File: src/rtl/bitcell_array_ctrl_pkg.sv
// Shared types and constants for the bitcell array controller.
package bitcell_pkg;

  typedef enum logic [2:0] {
    IDLE   = 3'd0,
    SETUP  = 3'd1,
    ACCESS = 3'd2,
    VERIFY = 3'd3,
    RESP   = 3'd4
  } state_t;

  localparam logic RW_WRITE = 1'b1;
  localparam logic RW_READ  = 1'b0;

endpackage

File: src/rtl/bitcell_array_ctrl_row_decoder.sv
// Combinational row decoder: address plus enable to one-hot row select.
module row_decoder #(
  parameter int ADDR_W = 2
) (
  input  logic [ADDR_W-1:0]      i_addr,
  input  logic                   i_en,
  output logic [(2**ADDR_W)-1:0] o_sel
);

  always_comb begin
    o_sel = '0;
    if (i_en) o_sel[i_addr] = 1'b1;
  end

endmodule

File: src/rtl/bitcell_array_ctrl.sv
// Access controller for a word-organised bitcell array.
// Optional write-verify read-back enabled by BITCELL_ARRAY_CTRL_WRITE_VERIFY_EN.
module bitcell_array_ctrl
  import bitcell_pkg::*;
#(
  parameter int ADDR_W        = 2,
  parameter int DATA_W        = 4,
  parameter int ACCESS_CYCLES = 2
) (
  input  logic                   clk,
  input  logic                   rst_n,
  input  logic                   req_valid,
  output logic                   req_ready,
  input  logic                   req_we,
  input  logic [ADDR_W-1:0]      req_addr,
  input  logic [DATA_W-1:0]      req_wdata,
  output logic                   rsp_valid,
  input  logic                   rsp_ready,
  output logic [DATA_W-1:0]      rsp_rdata,
  output logic                   rsp_err,
  output logic [(2**ADDR_W)-1:0] arr_sel,
  output logic                   arr_rw,
  output logic [DATA_W-1:0]      arr_wdata,
  input  logic [DATA_W-1:0]      arr_rdata
);

  localparam int CNT_W = $clog2(ACCESS_CYCLES + 1);

  state_t              r_state;
  logic                r_we;
  logic [ADDR_W-1:0]   r_addr;
  logic [DATA_W-1:0]   r_wdata;
  logic [DATA_W-1:0]   r_rdata;
  logic                r_err;
  logic [CNT_W-1:0]    r_cnt;

  logic                w_drive;
  logic                w_sel_en;

  always_ff @(posedge clk or negedge rst_n) begin
    if (!rst_n) begin
      r_state <= IDLE;
      r_we    <= RW_READ;
      r_addr  <= '0;
      r_wdata <= '0;
      r_rdata <= '0;
      r_err   <= 1'b0;
      r_cnt   <= '0;
    end else begin
      case (r_state)
        IDLE: begin
          if (req_valid) begin
            r_we    <= req_we;
            r_addr  <= req_addr;
            r_wdata <= (req_we == RW_WRITE) ? req_wdata : '0;
            r_rdata <= '0;
            r_err   <= 1'b0;
            r_state <= SETUP;
          end
        end
        SETUP: begin
          r_cnt   <= CNT_W'(ACCESS_CYCLES - 1);
          r_state <= ACCESS;
        end
        ACCESS: begin
          if (r_cnt == '0) begin
            if (r_we == RW_READ) r_rdata <= arr_rdata;
`ifdef BITCELL_ARRAY_CTRL_WRITE_VERIFY_EN
            if (r_we == RW_WRITE) begin
              r_cnt   <= CNT_W'(ACCESS_CYCLES);
              r_state <= VERIFY;
            end else begin
              r_state <= RESP;
            end
`else
            r_state <= RESP;
`endif
          end else begin
            r_cnt <= r_cnt - 1'b1;
          end
        end
`ifdef BITCELL_ARRAY_CTRL_WRITE_VERIFY_EN
        VERIFY: begin
          if (r_cnt == '0) begin
            r_err   <= (arr_rdata != r_wdata);
            r_state <= RESP;
          end else begin
            r_cnt <= r_cnt - 1'b1;
          end
        end
`endif
        RESP: begin
          if (rsp_ready) r_state <= IDLE;
        end
        default: r_state <= IDLE;
      endcase
    end
  end

  // Drive rw/data through SETUP and ACCESS only, so select never overlaps a data edge.
  assign w_drive = (r_state == SETUP) || (r_state == ACCESS);

`ifdef BITCELL_ARRAY_CTRL_WRITE_VERIFY_EN
  // First VERIFY cycle (counter still full) is the de-select gap before read-back.
  assign w_sel_en = (r_state == ACCESS) ||
                    ((r_state == VERIFY) && (r_cnt != CNT_W'(ACCESS_CYCLES)));
`else
  assign w_sel_en = (r_state == ACCESS);
`endif

  row_decoder #(
    .ADDR_W (ADDR_W)
  ) u_row_decoder (
    .i_addr (r_addr),
    .i_en   (w_sel_en),
    .o_sel  (arr_sel)
  );

  assign arr_rw    = (w_drive && (r_we == RW_WRITE)) ? RW_WRITE : RW_READ;
  assign arr_wdata = w_drive ? r_wdata : '0;
  assign req_ready = (r_state == IDLE);
  assign rsp_valid = (r_state == RESP);
  assign rsp_rdata = r_rdata;
  assign rsp_err   = r_err;

endmodule

File: config.mk
export PLATFORM = asap7
export DESIGN_NAME = bitcell_array_ctrl
export DESIGN_NICKNAME = d
export VERILOG_FILES = /design/src/rtl/bitcell_array_ctrl_pkg.sv /design/src/rtl/bitcell_array_ctrl_row_decoder.sv /design/src/rtl/bitcell_array_ctrl.sv
export SDC_FILE = /design/constraint.sdc
export NUM_CORES = 1
export LEC_CHECK = 0
export ABC_AREA = 1
export BUFFER_PORTS_ARGS = -buffer_cell BUFx2_ASAP7_75t_R
export CORE_MARGIN = 1.5
export CORE_UTILIZATION = 40
export CORNER = TC
export DETAILED_ROUTE_END_ITERATION = 16
export PLACE_DENSITY = 0.68
export SLEW_MARGIN = 20
export SYNTH_ARGS = -nofsm -noshare
export SYNTH_HDL_FRONTEND = slang
export SYNTH_SLANG_ARGS = --single-unit
File: constraint.sdc
# times in ps, capacitances in fF
create_clock -name clk -period 221 [get_ports clk]
set_input_delay 22.1 -clock clk [delete_from_list [all_inputs] [get_ports clk]]
set_output_delay 22.1 -clock clk [all_outputs]
set_load 1 [all_outputs]
File: asap7_excerpts/config.mk
# From asap7/config.mk (excerpt)
# The design's config.mk overrides what is set with ?=.
export DONT_USE_CELLS          = *x1p*_ASAP7* *xp*_ASAP7*
export DONT_USE_CELLS          += SDF* ICG*
export MIN_ROUTING_LAYER       ?= M2
export MIN_CLK_ROUTING_LAYER   ?= M4
export MAX_ROUTING_LAYER       ?= M7
File: asap7_excerpts/tech.lef
# From asap7/lef/asap7_tech_1x_201209.lef (excerpt)
LAYER M1
  TYPE ROUTING ;
  DIRECTION VERTICAL ;
  PITCH 0.036 ;
  WIDTH 0.018 ;
END M1
LAYER M2
  TYPE ROUTING ;
  DIRECTION HORIZONTAL ;
  WIDTH 0.018 ;
  PITCH 0.045 0.036 ;
END M2
LAYER M3
  TYPE ROUTING ;
  DIRECTION VERTICAL ;
  PITCH 0.036 ;
  WIDTH 0.018 ;
END M3
LAYER M4
  TYPE ROUTING ;
  DIRECTION HORIZONTAL ;
  PITCH 0.048 ;
  WIDTH 0.024 ;
END M4
LAYER M5
  TYPE ROUTING ;
  DIRECTION VERTICAL ;
  PITCH 0.048 ;
  WIDTH 0.024 ;
END M5
LAYER M6
  TYPE ROUTING ;
  DIRECTION HORIZONTAL ;
  PITCH 0.064 ;
  WIDTH 0.032 ;
END M6
LAYER M7
  TYPE ROUTING ;
  DIRECTION VERTICAL ;
  PITCH 0.064 ;
  WIDTH 0.032 ;
  TYPE ROUTING ;
  DIRECTION VERTICAL ;
END M7
# From asap7/lef/asap7sc7p5t_28_R_1x_220121a.lef (excerpt)
SITE asap7sc7p5t
  CLASS CORE ;
  SIZE 0.054 BY 0.270 ;
END asap7sc7p5t
File: asap7_excerpts/setRC.tcl
# From asap7/setRC.tcl (excerpt)
# kohm/um and fF/um, for estimates until the routed wires are extracted.
set_layer_rc -layer M2 -resistance 4.62311E-02 -capacitance 1.84542E-01
set_layer_rc -layer M3 -resistance 3.63251E-02 -capacitance 1.53955E-01
set_layer_rc -layer M4 -resistance 2.03083E-02 -capacitance 1.89434E-01
set_layer_rc -layer M5 -resistance 1.93005E-02 -capacitance 1.71593E-01
set_layer_rc -layer M6 -resistance 1.18619E-02 -capacitance 1.76146E-01
set_layer_rc -layer M7 -resistance 1.25311E-02 -capacitance 1.47030E-01
set_wire_rc -signal -resistance 3.23151E-02 -capacitance 1.73323E-01
set_wire_rc -clock -resistance 5.13971E-02 -capacitance 1.44549E-01
File: asap7_excerpts/cells.lib
/* An excerpt, not the whole library; the values are those that the flow read. Cells: for some kinds
   of gate, the type with the most instances after synthesis (run 1). It also covers part of the
   worst setup path after synthesis (run 1). Some of that path's arcs have their delay table, with
   only the index points near the path's slews and loads. All files have the units and conditions of
   the first. Other cells, attributes and tables are omitted. */
/* asap7/lib/NLDM/asap7sc7p5t_INVBUF_RVT_TT_nldm_220122.lib.gz */
library (asap7sc7p5t_INVBUF_RVT_TT_nldm_211120) {
  delay_model : table_lookup;
  capacitive_load_unit (1,ff);
  leakage_power_unit : "1pW";
  time_unit : "1ps";
  voltage_unit : "1V";
  nom_temperature : 25;
  nom_voltage : 0.7;
  operating_conditions (PVT_0P7V_25C) {
    process : 1;
    temperature : 25;
    voltage : 0.7;
  }
  cell (INVx1_ASAP7_75t_R) {
    area : 0.04374;
    leakage_power () {
      value : 51.1588;
    }
    pin (Y) {
      direction : output;
      function : "!A";
      max_capacitance : 46.08;
    }
    pin (A) {
      direction : input;
      capacitance : 0.619928;
    }
  }
}
/* asap7/lib/NLDM/asap7sc7p5t_OA_RVT_TT_nldm_211120.lib.gz */
library (asap7sc7p5t_OA_RVT_TT_nldm_211120) {
  lu_table_template (delay_template_7x7_x1) {
    variable_1 : input_net_transition;
    variable_2 : total_output_net_capacitance;
  }
  cell (OAI21x1_ASAP7_75t_R) {
    area : 0.11664;
    pin (Y) {
      direction : output;
      function : "(!A1 * !A2) + (!B)";
      max_capacitance : 46.08;
      timing () {
        related_pin : "A2";
        timing_sense : negative_unate;
        timing_type : combinational;
        cell_fall (delay_template_7x7_x1) {
          index_1 ("10, 20, 40, 80");
          index_2 ("0.72, 1.44, 2.88, 5.76");
          values ( \
            "9.15038, 11.2579, 15.4091, 23.6117", \
            "11.1191, 13.4981, 17.8524, 26.0543", \
            "14.0621, 16.9359, 21.9755, 30.9006", \
            "17.9028, 21.7487, 28.0838, 38.6772" \
          );
        }
      }
    }
    pin (A1) {
      direction : input;
      capacitance : 1.1124;
    }
    pin (A2) {
      direction : input;
      capacitance : 0.952497;
    }
    pin (B) {
      direction : input;
      capacitance : 1.25069;
    }
  }
}
/* asap7/lib/NLDM/asap7sc7p5t_SEQ_RVT_TT_nldm_220123.lib */
library (asap7sc7p5t_SEQ_RVT_TT_nldm_220123) {
  lu_table_template (delay_template_7x7) {
    variable_1 : input_net_transition;
    variable_2 : total_output_net_capacitance;
  }
  cell (DFFASRHQNx1_ASAP7_75t_R) {
    area : 0.37908;
    leakage_power () {
      value : 288.555;
    }
    pin (QN) {
      direction : output;
      function : "IQN";
      max_capacitance : 46.08;
      timing () {
        related_pin : "CLK";
        timing_sense : non_unate;
        timing_type : rising_edge;
        cell_rise (delay_template_7x7) {
          index_1 ("5, 10");
          index_2 ("2.88, 5.76");
          values ( \
            "65.0016, 79.1087", \
            "66.7304, 80.8384" \
          );
        }
      }
    }
    pin (CLK) {
      direction : input;
      capacitance : 0.462899;
    }
    pin (D) {
      direction : input;
      capacitance : 0.561679;
    }
    pin (RESETN) {
      direction : input;
      capacitance : 0.73979;
    }
    pin (SETN) {
      direction : input;
      capacitance : 1.07945;
    }
    ff (IQN,IQNN) {
      clear : "!SETN";
      clocked_on : "CLK";
      next_state : "!D";
      preset : "!RESETN";
    }
  }
}
/* asap7/lib/NLDM/asap7sc7p5t_SIMPLE_RVT_TT_nldm_211120.lib.gz */
library (asap7sc7p5t_SIMPLE_RVT_TT_nldm_211120) {
  lu_table_template (delay_template_7x7_x1) {
    variable_1 : input_net_transition;
    variable_2 : total_output_net_capacitance;
  }
  cell (NAND2x2_ASAP7_75t_R) {
    area : 0.1458;
    pin (Y) {
      direction : output;
      function : "(!A) + (!B)";
      max_capacitance : 92.16;
      timing () {
        related_pin : "A";
        timing_sense : negative_unate;
        timing_type : combinational;
        cell_rise (delay_template_7x7_x1) {
          index_1 ("20, 40, 80");
          index_2 ("1.44, 2.88, 5.76, 11.52");
          values ( \
            "15.6461, 18.69, 24.5359, 36.0475", \
            "21.1904, 25.2834, 32.0861, 43.7188", \
            "28.903, 34.6813, 43.8463, 58.3173" \
          );
        }
      }
      timing () {
        related_pin : "B";
        timing_sense : negative_unate;
        timing_type : combinational;
        cell_fall (delay_template_7x7_x1) {
          index_1 ("20, 40, 80");
          index_2 ("2.88, 5.76, 11.52");
          values ( \
            "13.2746, 17.8812, 26.0806", \
            "17.0663, 23.338, 32.9277", \
            "21.5632, 30.1308, 43.3229" \
          );
        }
      }
    }
    pin (A) {
      direction : input;
      capacitance : 1.92205;
    }
    pin (B) {
      direction : input;
      capacitance : 2.03952;
    }
  }
  cell (NOR2x1_ASAP7_75t_R) {
    area : 0.08748;
    leakage_power () {
      value : 82.0628;
    }
    pin (Y) {
      direction : output;
      function : "(!A * !B)";
      max_capacitance : 46.08;
    }
    pin (A) {
      direction : input;
      capacitance : 1.00136;
    }
    pin (B) {
      direction : input;
      capacitance : 1.01718;
    }
  }
  cell (NOR2x2_ASAP7_75t_R) {
    area : 0.1458;
    pin (Y) {
      direction : output;
      function : "(!A * !B)";
      max_capacitance : 92.16;
      timing () {
        related_pin : "B";
        timing_sense : negative_unate;
        timing_type : combinational;
        cell_rise (delay_template_7x7_x1) {
          index_1 ("20, 40, 80");
          index_2 ("5.76, 11.52");
          values ( \
            "21.7877, 33.1574", \
            "27.949, 39.6375", \
            "36.6688, 52.0416" \
          );
        }
      }
    }
    pin (A) {
      direction : input;
      capacitance : 1.93079;
    }
    pin (B) {
      direction : input;
      capacitance : 2.05083;
    }
  }
}
[After elaboration in Yosys (flattened, before gate mapping)]
Cells that the tools add are included.
Word-level totals
  register bits: 16
  bits in latches: 0
  memory bits (writable): 0
  bits in read-only memories: 0
  input bits: 15
  logic and storage cells: 44
  memories kept: 0
Cells by class
  add/sub/neg operators: 1
  $mul: 0
  div/mod/pow operators: 0
  $lt $le $gt $ge: 2
  equality and inequality tests: 8
  shift-type cells: 0
  multiplexer cells: 16
  bitwise operators: 0
  reductions and logical operators: 11
Operator list (number)
  4-bit two-way mux: 6
  3-bit one-hot mux with 4 select lines: 1
  3-bit two-way mux: 3
  2-bit inequality test, second input constant: 4
  4-bit one-hot mux with 2 select lines: 1
  2-bit one-hot mux with 2 select lines: 1
  2-bit AND reduction: 2
  4-bit AND reduction: 1
  2-bit nonzero test: 2
  3-bit by 1-bit equality test with 1-bit output, second input constant: 1
  3-bit by 2-bit equality test with 1-bit output, second input constant: 1
  3-bit equality test, second input constant: 1
  3-bit logical NOT: 1
  2-bit by 3-bit < comparator with 1-bit output, second input constant: 1
  3-bit AND reduction: 1
  1-bit demux with 2-bit select: 1
  2-bit by 1-bit greater-or-equal comparator with 1-bit output, second input constant: 1
  1-bit logical AND: 2
  2-bit logical NOT: 1
  1-bit two-way mux: 2
  2-bit two-way mux: 1
  2-bit by 1-bit inequality test with 1-bit output, second input constant: 1
  2-bit by 1-bit subtractor with 2-bit output, second input constant: 1
  1-bit logical OR: 1

[Logic depth before layout (Yosys ltp)]
Gate-level depths: netlist (run 1).
  depth in word-level cells: 5
  mapped depth: 6

[Cells and area by module]
A second synthesis (run 1) with hierarchy kept.
Unflattened totals
  cells, all modules: 99
  area total of the unflattened synthesis: 13.880 sq um
Modules (own cells, without submodules)
  bitcell_array_ctrl: times used 1, cells an instance 92, area an instance 13.122 sq um, seq. area each 6.065 sq um
  row_decoder: times used 1, cells an instance 7, area an instance 0.758 sq um, seq. area each 0.000 sq um

[Least setup slack after synthesis (run 1)]
No wires, ideal clock.
  path type: reg2reg
  start: reg r_state[0]
  end: reg r_rdata[0] (netlist: rsp_rdata[0])
  library setup time: 21.1 ps
  arrival: 195.5 ps
  required time: 199.9 ps
  path slack: 4.4 ps
  stages on the path, launching flop included: 7
  buffers on the path: 0
  period minus slack after synthesis: 216.6 ps
  path through: DFFASRHQNx1 > NAND2x2 > NOR2x2 > NAND2x2 > NAND2x2 > OAI21x1 > NAND2x2
Between the ends
  cells in the longest elaborated chain, start to end: 3
RTL lines
  start, declared: line bitcell_array_ctrl.sv:29  | state_t r_state;
  start signal, assigned: line bitcell_array_ctrl.sv:42  | r_state <= IDLE;
  start signal, assigned: line bitcell_array_ctrl.sv:58  | r_state <= SETUP;
  start signal, assigned: line bitcell_array_ctrl.sv:63  | r_state <= ACCESS;
  3-bit by 2-bit equality test with 1-bit output or 3-bit logical NOT (tied branches): line bitcell_array_ctrl.sv:50  | case (r_state)
  2-bit inequality test (no line) or 2-bit nonzero test (tied branches)
  4-bit AND reduction (no line)
  end signal, assigned: line bitcell_array_ctrl.sv:67  | if (r_we == RW_READ) r_rdata <= arr_rdata;
  end, declared: line bitcell_array_ctrl.sv:33  | logic [DATA_W-1:0] r_rdata;
Parallel ways exist; a longest one is shown, timed or not.
A chain may end at the register's enable or synchronous reset.

[Worst setup path in the final report (run 1)]
  start: reg r_state[0]
  end: out arr_wdata[1]
Between the ends
  cells in the longest elaborated chain, start to end: 3
RTL lines
  3-bit by 1-bit equality test with 1-bit output or 3-bit by 2-bit equality test with 1-bit output (tied branches): line bitcell_array_ctrl.sv:101  | assign w_drive = (r_state == SETUP) || (r_state == ACCESS);
  1-bit logical OR (*): line bitcell_array_ctrl.sv:101
  4-bit two-way mux (*): line bitcell_array_ctrl.sv:120  | assign arr_wdata = w_drive ? r_wdata : '0;
  end, declared: line bitcell_array_ctrl.sv:23  | output logic [DATA_W-1:0] arr_wdata,
Every way passes the cells marked *; elsewhere a longest branch is shown, timed or not.

[The excerpt's cells in the synthesized netlist (run 1)]
Instances and area
  DFFASRHQNx1: number 16, area of all instances 6.065 sq um
  INVx1: number 13, area of all instances 0.569 sq um
  NOR2x1: number 11, area of all instances 0.962 sq um
  NAND2x2: number 8, area of all instances 1.166 sq um
  OAI21x1: number 4, area of all instances 0.467 sq um
  NOR2x2: number 3, area of all instances 0.437 sq um
  other types (13): number 40, area of all instances 3.995 sq um
  all cells: number 95, area of all instances 13.661 sq um

[Slew, load and delay along the worst setup path after synthesis (run 1)]
No wires, ideal clock.
Launch
  path type: reg2reg
  launch clock arrival: 0.0 ps
Arcs
  DFFASRHQNx1: timing arc CLK to QN, edges rise to rise, input transition 0.0 ps, output load 4.34 fF, arc delay 70.4 ps
  NAND2x2: timing arc B to Y, edges rise to fall, input transition 51.4 ps, output load 6.53 fF, arc delay 26.7 ps
  NOR2x2: timing arc B to Y, edges fall to rise, input transition 32.7 ps, output load 7.05 fF, arc delay 28.3 ps
  NAND2x2: timing arc B to Y, edges rise to fall, input transition 38.9 ps, output load 3.89 fF, arc delay 19.0 ps
  NAND2x2: timing arc A to Y, edges fall to rise, input transition 22.5 ps, output load 3.81 fF, arc delay 21.4 ps
  OAI21x1: timing arc A2 to Y, edges rise to fall, input transition 25.8 ps, output load 1.85 fF, arc delay 15.8 ps
  NAND2x2: timing arc A to Y, edges fall to rise, input transition 20.1 ps, output load 0.56 fF, arc delay 13.8 ps
At the end point
  arrival: 195.5 ps
  required time: 199.9 ps
  path slack: 4.4 ps

==> results.txt, run 1 <==
The tools report the end of the worst register-to-register path as r_wdata[1]. The sequential cells in the finished layout cover a total of 6.065 µm². For this block, wires on M2 add up to 89 µm. Among the stages of the critical path, the cell type that occurs most often is BUFx3_ASAP7_75t_R. The logs give -28.08 ps for the final setup slack of the worst path and 16 for the total clock sinks.

The first-pass detailed-route iteration total is 2, and the highest fanout seen on the critical path is 5. The final-report hold violation count is 0. The worst setup path is captured at an output port. The run finished, with violations left. The tools report the category of the worst setup path launch point as a flip-flop. After floorplanning, the core was divided into 21 placement rows. The via count of the first global-routing pass was 1060; the share of post-route cells with drive strength above 1 was 54.94%. The tools report the total core area as 33.07 µm². Summed over all layers, the global routing overflow is 0. The run gives 1020 as the number of vias after detailed routing. The H-tree depth is 1, and the number of max-cap violations is 0. The tools report the worst hold path startpoint as req_addr[0]. Data on the critical path arrives at its endpoint at 227 ps. For the post-detailed-route count of antenna-violating nets, the log shows 0. TritonCTS built the clock tree. For the area of the mapped netlist, the log shows 13.66 µm². For the number of top-level pins, the log shows 31. The logs give 61.90% for the utilization of the core after routing and -267.7 ps for the total negative slack. The run gives 442 µm as the wire length of the first global-routing pass. The logs give 19 for the number of unique standard cell types used by synthesis and 95 for the gate count after technology mapping. Global routing used 4.443% of the available tracks.

The clock reaches the later pin of the worst-skew pair after 44 ps. The DRC violation count after routing is 0, and the post-route clock period utilization is 112.7%. In this run the critical register-to-register path is launched from r_state[2]. The final-report max-slew violation count is 0. The type of the setup path with the least slack was flip-flop to output port.

Setup violations remaining at the end of the flow were counted as 17. Clock skew after layout: 3.338 ps. The setup slack of the most critical reg-to-reg path is -4 ps. For the pin with the worst max-slew slack, the measured transition is 73.30 ps. The total inserted antenna cells is 0, and the detailed-route vias per instance is 5.000. The worst path in the final design needs a cycle of 249.1 ps, including I/O delays and setup.

The tools report the hold-critical path endpoint as r_addr[0]. After the first detailed-routing iteration, the DRC count stood at 2. At the end of the flow, the number of nets in the layout was 178.

The die covers 78.22 µm². Minimum hold slack: 9.759 ps. The critical path's slowest cell is DFFASRHQNx1_ASAP7_75t_R.

Highest routing layer actually used: M5. In this design, the stage delay of the slowest critical-path cell is 60 ps. The logs give 17 for the pin count of the biggest net entering global routing and 0.4763 for the final RePlAce weighted congestion. Maximum VDD drop: 13650 µV. The checks that failed: setup timing.

The flop and latch count out of synthesis is 16. After synthesis, flip-flops and latches occupy 44.40% of the total area. The horizontal die dimension came out at 8.844 µm.

After filler insertion, the fill cell instance count of the layout stands at 173. The worst hold path belongs to the class primary input to flip-flop. The floorplan step set the die height to 8.844 µm. After detailed routing, the M4 layer carries 24 µm of wire. The area of the multi-input gates was 7.086 µm². The fmax is 4.015 GHz, and the endpoint required time on the critical path is 199 ps. After detailed routing, the total wire length is 264 µm.

In this run the power density over the cells is 27790 nW/µm². The port buffer count was 29. The logs give 2 for the number of buffers on the longest clock path and 41.31% for the initial standard-cell utilization of the core. Setup repair after global routing could not meet its margin everywhere. The final HPWL from detailed placement was 213.1 µm; the wire length per cell after detailed routing was 1.294 µm.

The M3 layer wire length in the routed design was 137 µm; the headroom to the max-slew limit was 77.09%. The average instance in the mapped netlist occupies 0.1438 µm². The number of warning messages in the yosys log is 1, and the clock-pin transition on the worst setup and hold timing paths is 29 ps.

Traced cell by cell, the critical path runs through BUFx3 -> OR3x1 -> AND2x4 -> NOR2x1 -> BUFx3. The worst reg-to-reg path cell count is 7. Clock tree synthesis selected as its root buffer the cell BUFx2_ASAP7_75t_R. In this run the static leakage power is 0.01622 µW.

The number of CTS-inserted buffers is 3, and the signed area change from the synthesized netlist to the final layout is 49.84%. The worst hold path was traced through 3 stages. Prior to clock tree synthesis, the placed netlist has a worst setup slack of -0.4413 ps.
==> cell usage after synthesis <==
cell	instances	area (µm²)
OAI21x1_ASAP7_75t_R	4	0.4666
NAND3x1_ASAP7_75t_R	5	0.8019
AND2x4_ASAP7_75t_R	1	0.1458
INVx1_ASAP7_75t_R	13	0.5686
AO21x2_ASAP7_75t_R	7	0.7144
BUFx2_ASAP7_75t_R	1	0.07290
AND2x2_ASAP7_75t_R	7	0.6124
NOR3x1_ASAP7_75t_R	1	0.1604
TIELOx1_ASAP7_75t_R	1	0.04374
NOR2x1_ASAP7_75t_R	11	0.9623
NOR2x2_ASAP7_75t_R	3	0.4374
AOI21x1_ASAP7_75t_R	2	0.2333
DFFASRHQNx1_ASAP7_75t_R	16	6.065
NAND2x2_ASAP7_75t_R	8	1.166
AND3x1_ASAP7_75t_R	8	0.6998
OR3x1_ASAP7_75t_R	1	0.08748
TIEHIx1_ASAP7_75t_R	1	0.04374
OA21x2_ASAP7_75t_R	2	0.2041
INVx2_ASAP7_75t_R	3	0.1750
==> kinds of logic after synthesis <==
logic type,Yosys count,synth area share (%)
AO/OA/AOI/OAI,15,11.85
buffers and inverters,17,5.977
flip-flops,16,44.40
other,2,0.6403
AND/OR/NAND/NOR,45,37.14
==> where the power goes <==
part / switching (µW) / internal (µW)
logic: 188 / 177
clock network: 26.9 / 29.1
registers: 25.2 / 123
==> layer usage <==
layer,track usage [%],vias to the layer above
M1,-,410
M2,8.408,536
M3,9.040,54
M4,2.323,20
M5,1.954,0
M6,0,0
M7,0,-
==> worst max-delay path, delay by kind of cell (launching register included) <==
kind,cells,cell delay [ps]
AND/OR/NAND/NOR,3,75
buffers and inverters,2,46
flip-flops,1,60
==> cell type report <==
type                    count  area share [%]
inverters                  16           3.846
clock buffers               4           1.923
repair buffers             49           20.37
multi-input cells          60           34.62
flip-flops and latches     16           29.63
well taps                  42           5.983
tie cells                  17           3.632
==> flip-flops by register name, summed over array words and instances, names as in the netlist <==
| name | count |
|---|---|
| r_addr | 2 |
| r_cnt | 2 |
| r_state | 3 |
| r_wdata | 4 |
| r_we | 1 |
| rsp_rdata | 4 |
==> cell usage in the layout, fill, tap and decap left out, types with 2 or more instances in the layout <==
| cell | count |
|---|---|
| AO21x2_ASAP7_75t_R | 7 |
| AND2x2_ASAP7_75t_R | 6 |
| INVx1_ASAP7_75t_R | 12 |
| AOI21x1_ASAP7_75t_R | 2 |
| NAND3x1_ASAP7_75t_R | 4 |
| INVx2_ASAP7_75t_R | 2 |
| NOR2x2_ASAP7_75t_R | 4 |
| BUFx6f_ASAP7_75t_R | 4 |
| TIEHIx1_ASAP7_75t_R | 16 |
| NOR2x1_ASAP7_75t_R | 10 |
| OAI21x1_ASAP7_75t_R | 4 |
| INVx3_ASAP7_75t_R | 2 |
| BUFx2_ASAP7_75t_R | 27 |
| AND3x1_ASAP7_75t_R | 7 |
| DFFASRHQNx1_ASAP7_75t_R | 16 |
| BUFx3_ASAP7_75t_R | 21 |
| NAND2x2_ASAP7_75t_R | 8 |
| AND2x4_ASAP7_75t_R | 2 |
| OA21x2_ASAP7_75t_R | 2 |
==> how the worst max path moves through the flow <==
| stage | start | end | slack (ps) | cells past startpoint |
|---|---|---|---|---|
| 2_1_floorplan | r_state[0] | rsp_rdata[0] | 4 | 6 |
| 3_3_place_gp | r_state[0] | arr_sel[2] | 3 | 5 |
| 3_5_place_dp | r_state[0] | rsp_rdata[2] | -0.4 | 6 |
| 4_1_cts | r_state[2] | arr_wdata[3] | -31 | 5 |
| 5_1_grt | r_state[0] | arr_wdata[1] | -36 | 5 |
| 6_report | r_state[0] | arr_wdata[1] | -28 | 5 |
==> what timing repair did <==
item | in CTS | in global routing
hold endpoints to repair | 20 | 0
setup buffers | 6 | 3
hold buffers | 6 | 0
pin swaps | 9 | 8
resized for setup | 21 | 2
endpoints found under the setup margin | 14 | 24
==> stage by stage <==
step / std cells / instance area, µm² / power, µW
6_report: 204 / 20.47 / 568.9
5_1_grt: 204 / 20.47 / 591.5
4_1_cts: 201 / 20.18 / 558.9
3_5_place_dp: 186 / 18.11 / 447.3
3_3_place_gp: 186 / 18.11 / 443.4
2_1_floorplan: 110 / 14.32 / 372.8
Note: power is estimated with default switching activity, not from simulation.
==> run 2: changes to the inputs <==
--- a/config.mk
+++ b/config.mk
@@ -10,6 +10,7 @@
 export CORE_MARGIN = 1.5
 export CORE_UTILIZATION = 40
 export CORNER = TC
+export CTS_BUF_LIST = BUFx2_ASAP7_75t_R
 export DETAILED_ROUTE_END_ITERATION = 16
 export PLACE_DENSITY = 0.68
 export SLEW_MARGIN = 20
==> run 2 against run 1 <==
  * The run still ends with setup timing unresolved
  * Non-clock buffer count decreased by 1
  * Maximum frequency fell by 0.17%
  * Core utilization decreased by 0.44 points
  * Total power down 3.1%
  * Highest routed layer unchanged
==> results.txt, run 2 (synthesized netlist as in run 1, its figures left out) <==
The worst register-to-register path begins at r_state[2]. After clock tree synthesis, the clock-pin slew on the worst setup and hold paths is 29 ps. Root buffer cell: BUFx2_ASAP7_75t_R. In this run the static leakage power is 0.01609 µW. The signed area change from the synthesized netlist to the final layout was 48.78%. The library cells used most frequently in the layout, excluding fill and tap cells, are BUFx2_ASAP7_75t_R, BUFx3_ASAP7_75t_R, DFFASRHQNx1_ASAP7_75t_R, TIEHIx1_ASAP7_75t_R, INVx1_ASAP7_75t_R.

In this run the core area contains 21 standard-cell rows. The signal on the critical path passes through BUFx3 -> OR3x1 -> AND2x4 -> NOR2x1 -> BUFx3. The cell family contributing the most delay on the critical path was simple AND/OR/NAND/NOR gates. The hold-critical path endpoint was r_addr[0].

Cells with a size suffix above 1 make up 54.66% of the layout. In this run the most critical hold path is launched from req_addr[0]. The critical path contains buffers and inverters numbering 2 combined. For the total negative slack, the log shows -280.2 ps. The type of the setup path with the least slack was flip-flop to output port.

The worst reg-to-reg path cell count was 7. Clock latency on the worst-skew pair, taken at its later pin, is 44 ps. The clock passes through at most 2 buffers. Once the floorplan was initialized, standard cells occupied 41.31% of the core.

The combined global-route utilization of all metal layers was 4.452%. The design draws 551.4 µW. The fmax was 4.008 GHz. From left edge to right edge, the die measures 8.844 µm. The worst hold path belongs to the class primary input to flip-flop.

The headroom to the max-slew limit was 77.49%. In this run the worst path has a maximum fanout of 5. The run gives 0 as the final-report hold violation count. The first global-routing pass estimated 442 µm of wire. The checks that failed: setup timing. Between clock sinks in the finished design, the worst skew comes to 3.632 ps. In the routed layout, each cell is associated on average with a via count of 5.000. The die covers 78.22 µm².

Number of vias after detailed routing: 1015. The net count reported at finish is 177. The dominant cell type by count on the critical path is BUFx3_ASAP7_75t_R. After layout, the minimum clock period comes to 249.5 ps. For the arrival time at the worst endpoint, the log shows 227 ps.

STA classifies the critical path startpoint as a flip-flop. For the final-report max-slew violation count, the log shows 0. The most common cell after layout, fill and taps aside is BUFx2_ASAP7_75t_R. The largest individual stage delay along the critical path comes from the cell DFFASRHQNx1_ASAP7_75t_R. Across the VDD grid, the largest voltage drop is 13580 µV.

Along the worst hold path, the cell count comes to 3. The detailed router finished its first iteration with 6 violations. For the total clock sinks, the log shows 16. The final RePlAce weighted congestion was 0.4763; the slew at the pin closest to its max-slew limit was 72.03 ps. Input and output buffers added on the ports amount to 29. The setup slack of the most critical reg-to-reg path was -5 ps. The DRC violation count after routing came out at 0.

The height of the die came out at 8.844 µm. The end of the worst register-to-register path is r_wdata[1]. Power spread over the standard cell area amounts to 27130 nW/µm².

Setup repair after global routing could not meet its margin everywhere. The post-detailed-route count of antenna-violating nets is 0. Entering global routing, the biggest net connects 17 pins. The total core area was 33.07 µm²; the number of top-level pins was 31. The total overflow left after global routing is 0.

Wire length per cell after detailed routing: 1.300 µm. Number of max-cap violations: 0. Clock tree synthesis inserted a total of 3 buffers. The number of antenna diodes in the final layout is 0.

For the endpoint required time on the critical path, the log shows 199 ps. The post-route clock period utilization is 112.9%. TritonCTS built the clock tree. Setup violations remaining at the end of the flow were counted as 18. The tools report the endpoint class of the critical path as an output port.

The final setup slack of the worst path was -28.51 ps. After detailed routing, the total wire length is 264 µm. On the worst path, the slowest cell contributes a delay of 60 ps. The run gives 213.1 µm as the final HPWL from detailed placement.

The H-tree depth is 1. The flow ran to the end, but the final reports show violations. The pre-antenna-repair detailed-routing pass consisted of 2 iterations. The run gives 1061 as the via count of the first global-routing pass.
## run 2: changes by cell type in the layout (fill, tap and decap cells not counted)
cell                delta
INVx2_ASAP7_75t_R      +1
BUFx6f_ASAP7_75t_R     +1
BUFx3_ASAP7_75t_R      -2
BUFx8_ASAP7_75t_R      -1
## run 2: repair_timing
item,in CTS,in global routing
cloned,0,0
hold buffers,6,0
resized for setup,23,3
setup endpoints to repair,14,24
setup buffers,6,2
hold endpoints to repair,20,0
pin swaps,9,14
## run 2: worst reg2reg max path, delay by kind of cell (launching register included)
kind | cells | stage delay (ps)
DFF | 1 | 70
and+or+nand+nor | 4 | 71
AOI/OAI and AO/OA | 1 | 18
buffers and inverters | 2 | 51
## run 2: power breakdown
| part | leakage (µW) | switching (µW) | internal (µW) | total (µW) |
|---|---|---|---|---|
| clock network | 0.000256 | 27.5 | 15.2 | 42.8 |
| registers | 0.00254 | 25.3 | 123 | 149 |
| logic | 0.0133 | 187 | 173 | 360 |
| total | 0.0161 | 239 | 312 | 551 |
## run 2: cell type report
type	count	area, µm²
clock buffers	3	0.2187
clock inverters	1	0.05832
fillers	178	12.74
inverters	16	0.7873
multi-input cells	60	7.086
flip-flops and latches	16	6.065
well taps	42	1.225
tie cells	17	0.7436
repair buffers	48	4.141
## run 2: stage by stage
step                instances  worst slack (ps)  utilization [%]  hold slack (ps)  area, µm²
floorplan                 110             4.411                -           0.9373      14.32
global placement          186             2.979            54.76            33.20      18.11
detailed placement        186           -0.4413            54.76            33.39      18.11
CTS                       201            -32.21            60.80            7.503      20.11
global route              203            -36.29            61.46            6.979      20.32
finish                    203            -28.51            61.46            8.791      20.32
## run 2: worst max path at each step
stage	from	depth (start not counted)	to	slack, ps
global route	r_state[1]	5	arr_wdata[1]	-36
global placement	r_state[0]	5	arr_sel[2]	3
floorplan	r_state[0]	6	rsp_rdata[0]	4
finish	r_state[0]	5	arr_wdata[1]	-29
CTS	r_state[2]	5	arr_wdata[3]	-32
detailed placement	r_state[0]	6	rsp_rdata[2]	-0.4
## run 2: per-layer routing
layer / wire [µm] / track usage (%) / vias to the layer above
M5: 13 / 1.954 / 0
M7: 0 / 0 / -
M6: 0 / 0 / 0
M1: - / - / 408
M3: 134 / 9.120 / 55
M4: 24 / 2.323 / 20
M2: 91 / 8.361 / 532
==> run 3: changes to the inputs <==
--- a/config.mk
+++ b/config.mk
@@ -11,6 +11,7 @@
 export CORE_UTILIZATION = 40
 export CORNER = TC
 export CTS_BUF_LIST = BUFx2_ASAP7_75t_R
+export CTS_CLUSTER_SIZE = 24
 export DETAILED_ROUTE_END_ITERATION = 16
 export PLACE_DENSITY = 0.68
 export SLEW_MARGIN = 20
==> constraint.sdc (replaced) <==
# times in ps, capacitances in fF
create_clock -name clk -period 215 [get_ports clk]
set_input_delay 21.5 -clock clk [delete_from_list [all_inputs] [get_ports clk]]
set_output_delay 21.5 -clock clk [all_outputs]
set_load 1 [all_outputs]
==> run 3 against run 2 <==
  * The run still ends with setup timing unresolved
  * Routed wire length increased by 1.5%
  * Register-to-register slack got worse by 18 ps
  * Via count decreased by 0.79%
  * Die area unchanged
  * Highest routed layer unchanged
==> results.txt, run 3 (synthesized netlist as in run 1, its figures left out) <==
The total routed wire length on the M2 layer is 93 µm, and the highest fanout seen on the critical path is 5. Before antenna repair, the detailed router went through 3 iterations. In the detailed route, the total length drawn on M3 is 133 µm.

The run gives -23 ps as the setup slack of the most critical reg-to-reg path. The number of clock buffers added by TritonCTS is 3. At the end of the flow, the number of nets in the layout was 179. At the placement stage, the worst setup path has a slack of -8.006 ps. The path with the worst hold slack has its endpoint at r_addr[1]. The DRC violation count after routing is 0, and the ratio of total power to cell area is 28510 nW/µm².

The startpoint identified for the worst hold timing path is req_addr[1]. Wire length of the first global-routing pass: 450 µm. Walking the worst path, the cells encountered are INVx1 -> OR3x1 -> AND2x4 -> NOR2x1 -> BUFx3. The run gives 205 as the number of standard cells in the layout, taps in and fillers out. The detail route stage leaves a number of antenna-violating nets equal to 0. The run finished, with violations left.

The logs give 1106 for the via count of the first global-routing pass and 33.07 µm² for the total core area. The tree built by TritonCTS fans out to 16 sinks. Based on the critical path, the design can be clocked at up to 3.898 GHz.

The total overflow left after global routing is 0. The run gives 0 as the final-report max-slew violation count. The checks that failed: setup timing.

After routing the design area is 20.11 µm². Headroom to the max-slew limit: 78.03%. Data arrives at the worst endpoint at 235 ps. Counting tap cells, the placed design contains a total of 189 instances.

The post-layout minimum cycle time is 256.5 ps, and the final RePlAce weighted congestion is 0.4835. TritonCTS built the clock tree. The tools report the insertion delay of the later-clocked pin in the worst-skew pair as 45 ps. In this run the count of I/O pins placed on the die edge is 31. In this run the core area contains 21 standard-cell rows.

The cell family contributing the most delay on the critical path is flip-flops. The reg-to-reg startpoint is r_state[2]. The pin count of the biggest net entering global routing is 17. In the finished design, the share of the clock period the worst path needs comes to 119.3%.

The number of buffers and inverters on the critical path is 2. The top cell types in the final layout, fill and taps aside, are BUFx2_ASAP7_75t_R, BUFx3_ASAP7_75t_R, DFFASRHQNx1_ASAP7_75t_R, TIEHIx1_ASAP7_75t_R, INVx1_ASAP7_75t_R. The number of antenna diodes in the final layout is 0.

Once layout is complete, the utilization of the core stands at 60.80%. Setup repair after global routing could not meet its margin everywhere. The post-route netlist has 53.37% of its cells at a drive strength greater than 1. The endpoint class of the critical path was an output port.

The worst hold path was traced through 3 stages. Setup violations remaining at the end of the flow were counted as 23. The initial standard-cell utilization of the core is 41.31%. For the endpoint required time on the critical path, the log shows 194 ps. The routed design uses 20 µm of M4 wire. The tools report the first-iteration detailed-routing DRC count as 11. Summing over every cut layer, the via total after detailed routing is 1007. The worst reg-to-reg path cell count was 7.

The cell area after placement was 18.37 µm². The slew at the pin closest to its max-slew limit was 70.32 ps. The final setup slack of the worst path is -41.54 ps. After clock tree synthesis, the clock-pin slew on the worst setup and hold paths is 31 ps. Detailed placement ended at an HPWL of 217.8 µm. The leakage power of the design came out at 0.01565 µW. For the maximum VDD drop, the log shows 13580 µV.

The height of the die is 8.844 µm, and the post-detailed-routing wire length is 268 µm. The most common cell after layout, fill and taps aside was BUFx2_ASAP7_75t_R. The area of the die was 78.22 µm². Among all stages on the critical path, the largest delay is contributed by DFFASRHQNx1_ASAP7_75t_R. In this run the worst hold path is classified as primary input to flip-flop.

The detailed-route vias per instance was 4.912; the wire length per cell after detailed routing was 1.307 µm. The final-report hold violation count was 0; the horizontal die dimension was 8.844 µm. The tools report the category of the worst setup path launch point as a flip-flop. The path length in cells of the critical path was 5; the combined global-route utilization of all metal layers was 4.551%. The H-tree depth is 1. No sink is reached through more buffers than the 2 on the longest clock path. For the number of max-cap violations, the log shows 0. The worst setup path is of the flip-flop to output port kind. Between clock sinks in the finished design, the worst skew comes to 3.812 ps. The tools report the sum of internal, switching and leakage power as 573.1 µW. The tree is rooted in a BUFx2_ASAP7_75t_R. The biggest cell delay along the critical path came out at 79 ps. The tools report the end of the worst register-to-register path as r_addr[0]. The port buffer count is 29, and the signed area change from the synthesized netlist to the final layout is 47.18%.
==> run 3: per-layer routing <==
metal | up-vias | GRT usage [%] | share of wire, %
M1 | 414 | - | -
M2 | 530 | 8.062 | 35
M3 | 41 | 9.240 | 50
M4 | 22 | 2.270 | 7.5
M5 | 0 | 2.769 | 7.5
M6 | 0 | 0 | 0
M7 | - | 0 | 0
==> run 3: power breakdown <==
group / switching [µW] / total, µW / leakage (µW) / internal, µW
logic: 185 / 374 / 0.0129 / 189
registers: 26.4 / 153 / 0.00254 / 127
clock network: 30.1 / 45.8 / 0.000256 / 15.7
total: 242 / 573 / 0.0157 / 331
==> run 3: area by class of cell <==
type / count / area (µm²)
timing repair buffer: 50 / 4.257
tap: 42 / 1.225
multi-input combinational: 60 / 6.765
sequential: 16 / 6.065
fill: 180 / 12.96
tie: 17 / 0.7436
inverter: 16 / 0.7727
clock buffer: 3 / 0.2187
clock inverter: 1 / 0.05832
==> run 3: per-stage QoR <==
stage                     hold slack, ps  setup TNS [ps]
after floorplan                   0.3373          -2.424
after global placement             32.22          -5.169
after detailed placement           32.54          -49.72
after CTS                          4.903          -553.9
after global routing               4.008          -773.0
final                              6.246          -583.2
==> run 3: worst register-to-register path, stage delays in order (launching register included) <==
cell and delay (ps):
DFFASRHQNx1_ASAP7_75t_R 81, NAND2x2_ASAP7_75t_R 31, BUFx3_ASAP7_75t_R 25, NOR2x2_ASAP7_75t_R 11
BUFx3_ASAP7_75t_R 22, AND2x4_ASAP7_75t_R 24, INVx3_ASAP7_75t_R 11, AO21x2_ASAP7_75t_R 20
==> run 3: repair_timing <==
item | in CTS | in global routing
setup endpoints to repair | 22 | 25
setup buffers | 8 | 2
pin swaps | 12 | 11
hold endpoints to repair | 20 | 0
gates resized for setup | 18 | 4
hold buffers | 6 | 0
==> run 3: worst max-delay path by stage <==
stage	start	end	slack [ps]
global route	r_state[2]	arr_wdata[1]	-49
global placement	r_state[2]	r_addr[0]	-0.8
finish	r_state[2]	arr_rw	-42
detailed placement	r_state[2]	r_wdata[0]	-8
CTS	r_state[2]	arr_rw	-42
floorplan	r_state[0]	rsp_rdata[0]	-0.6
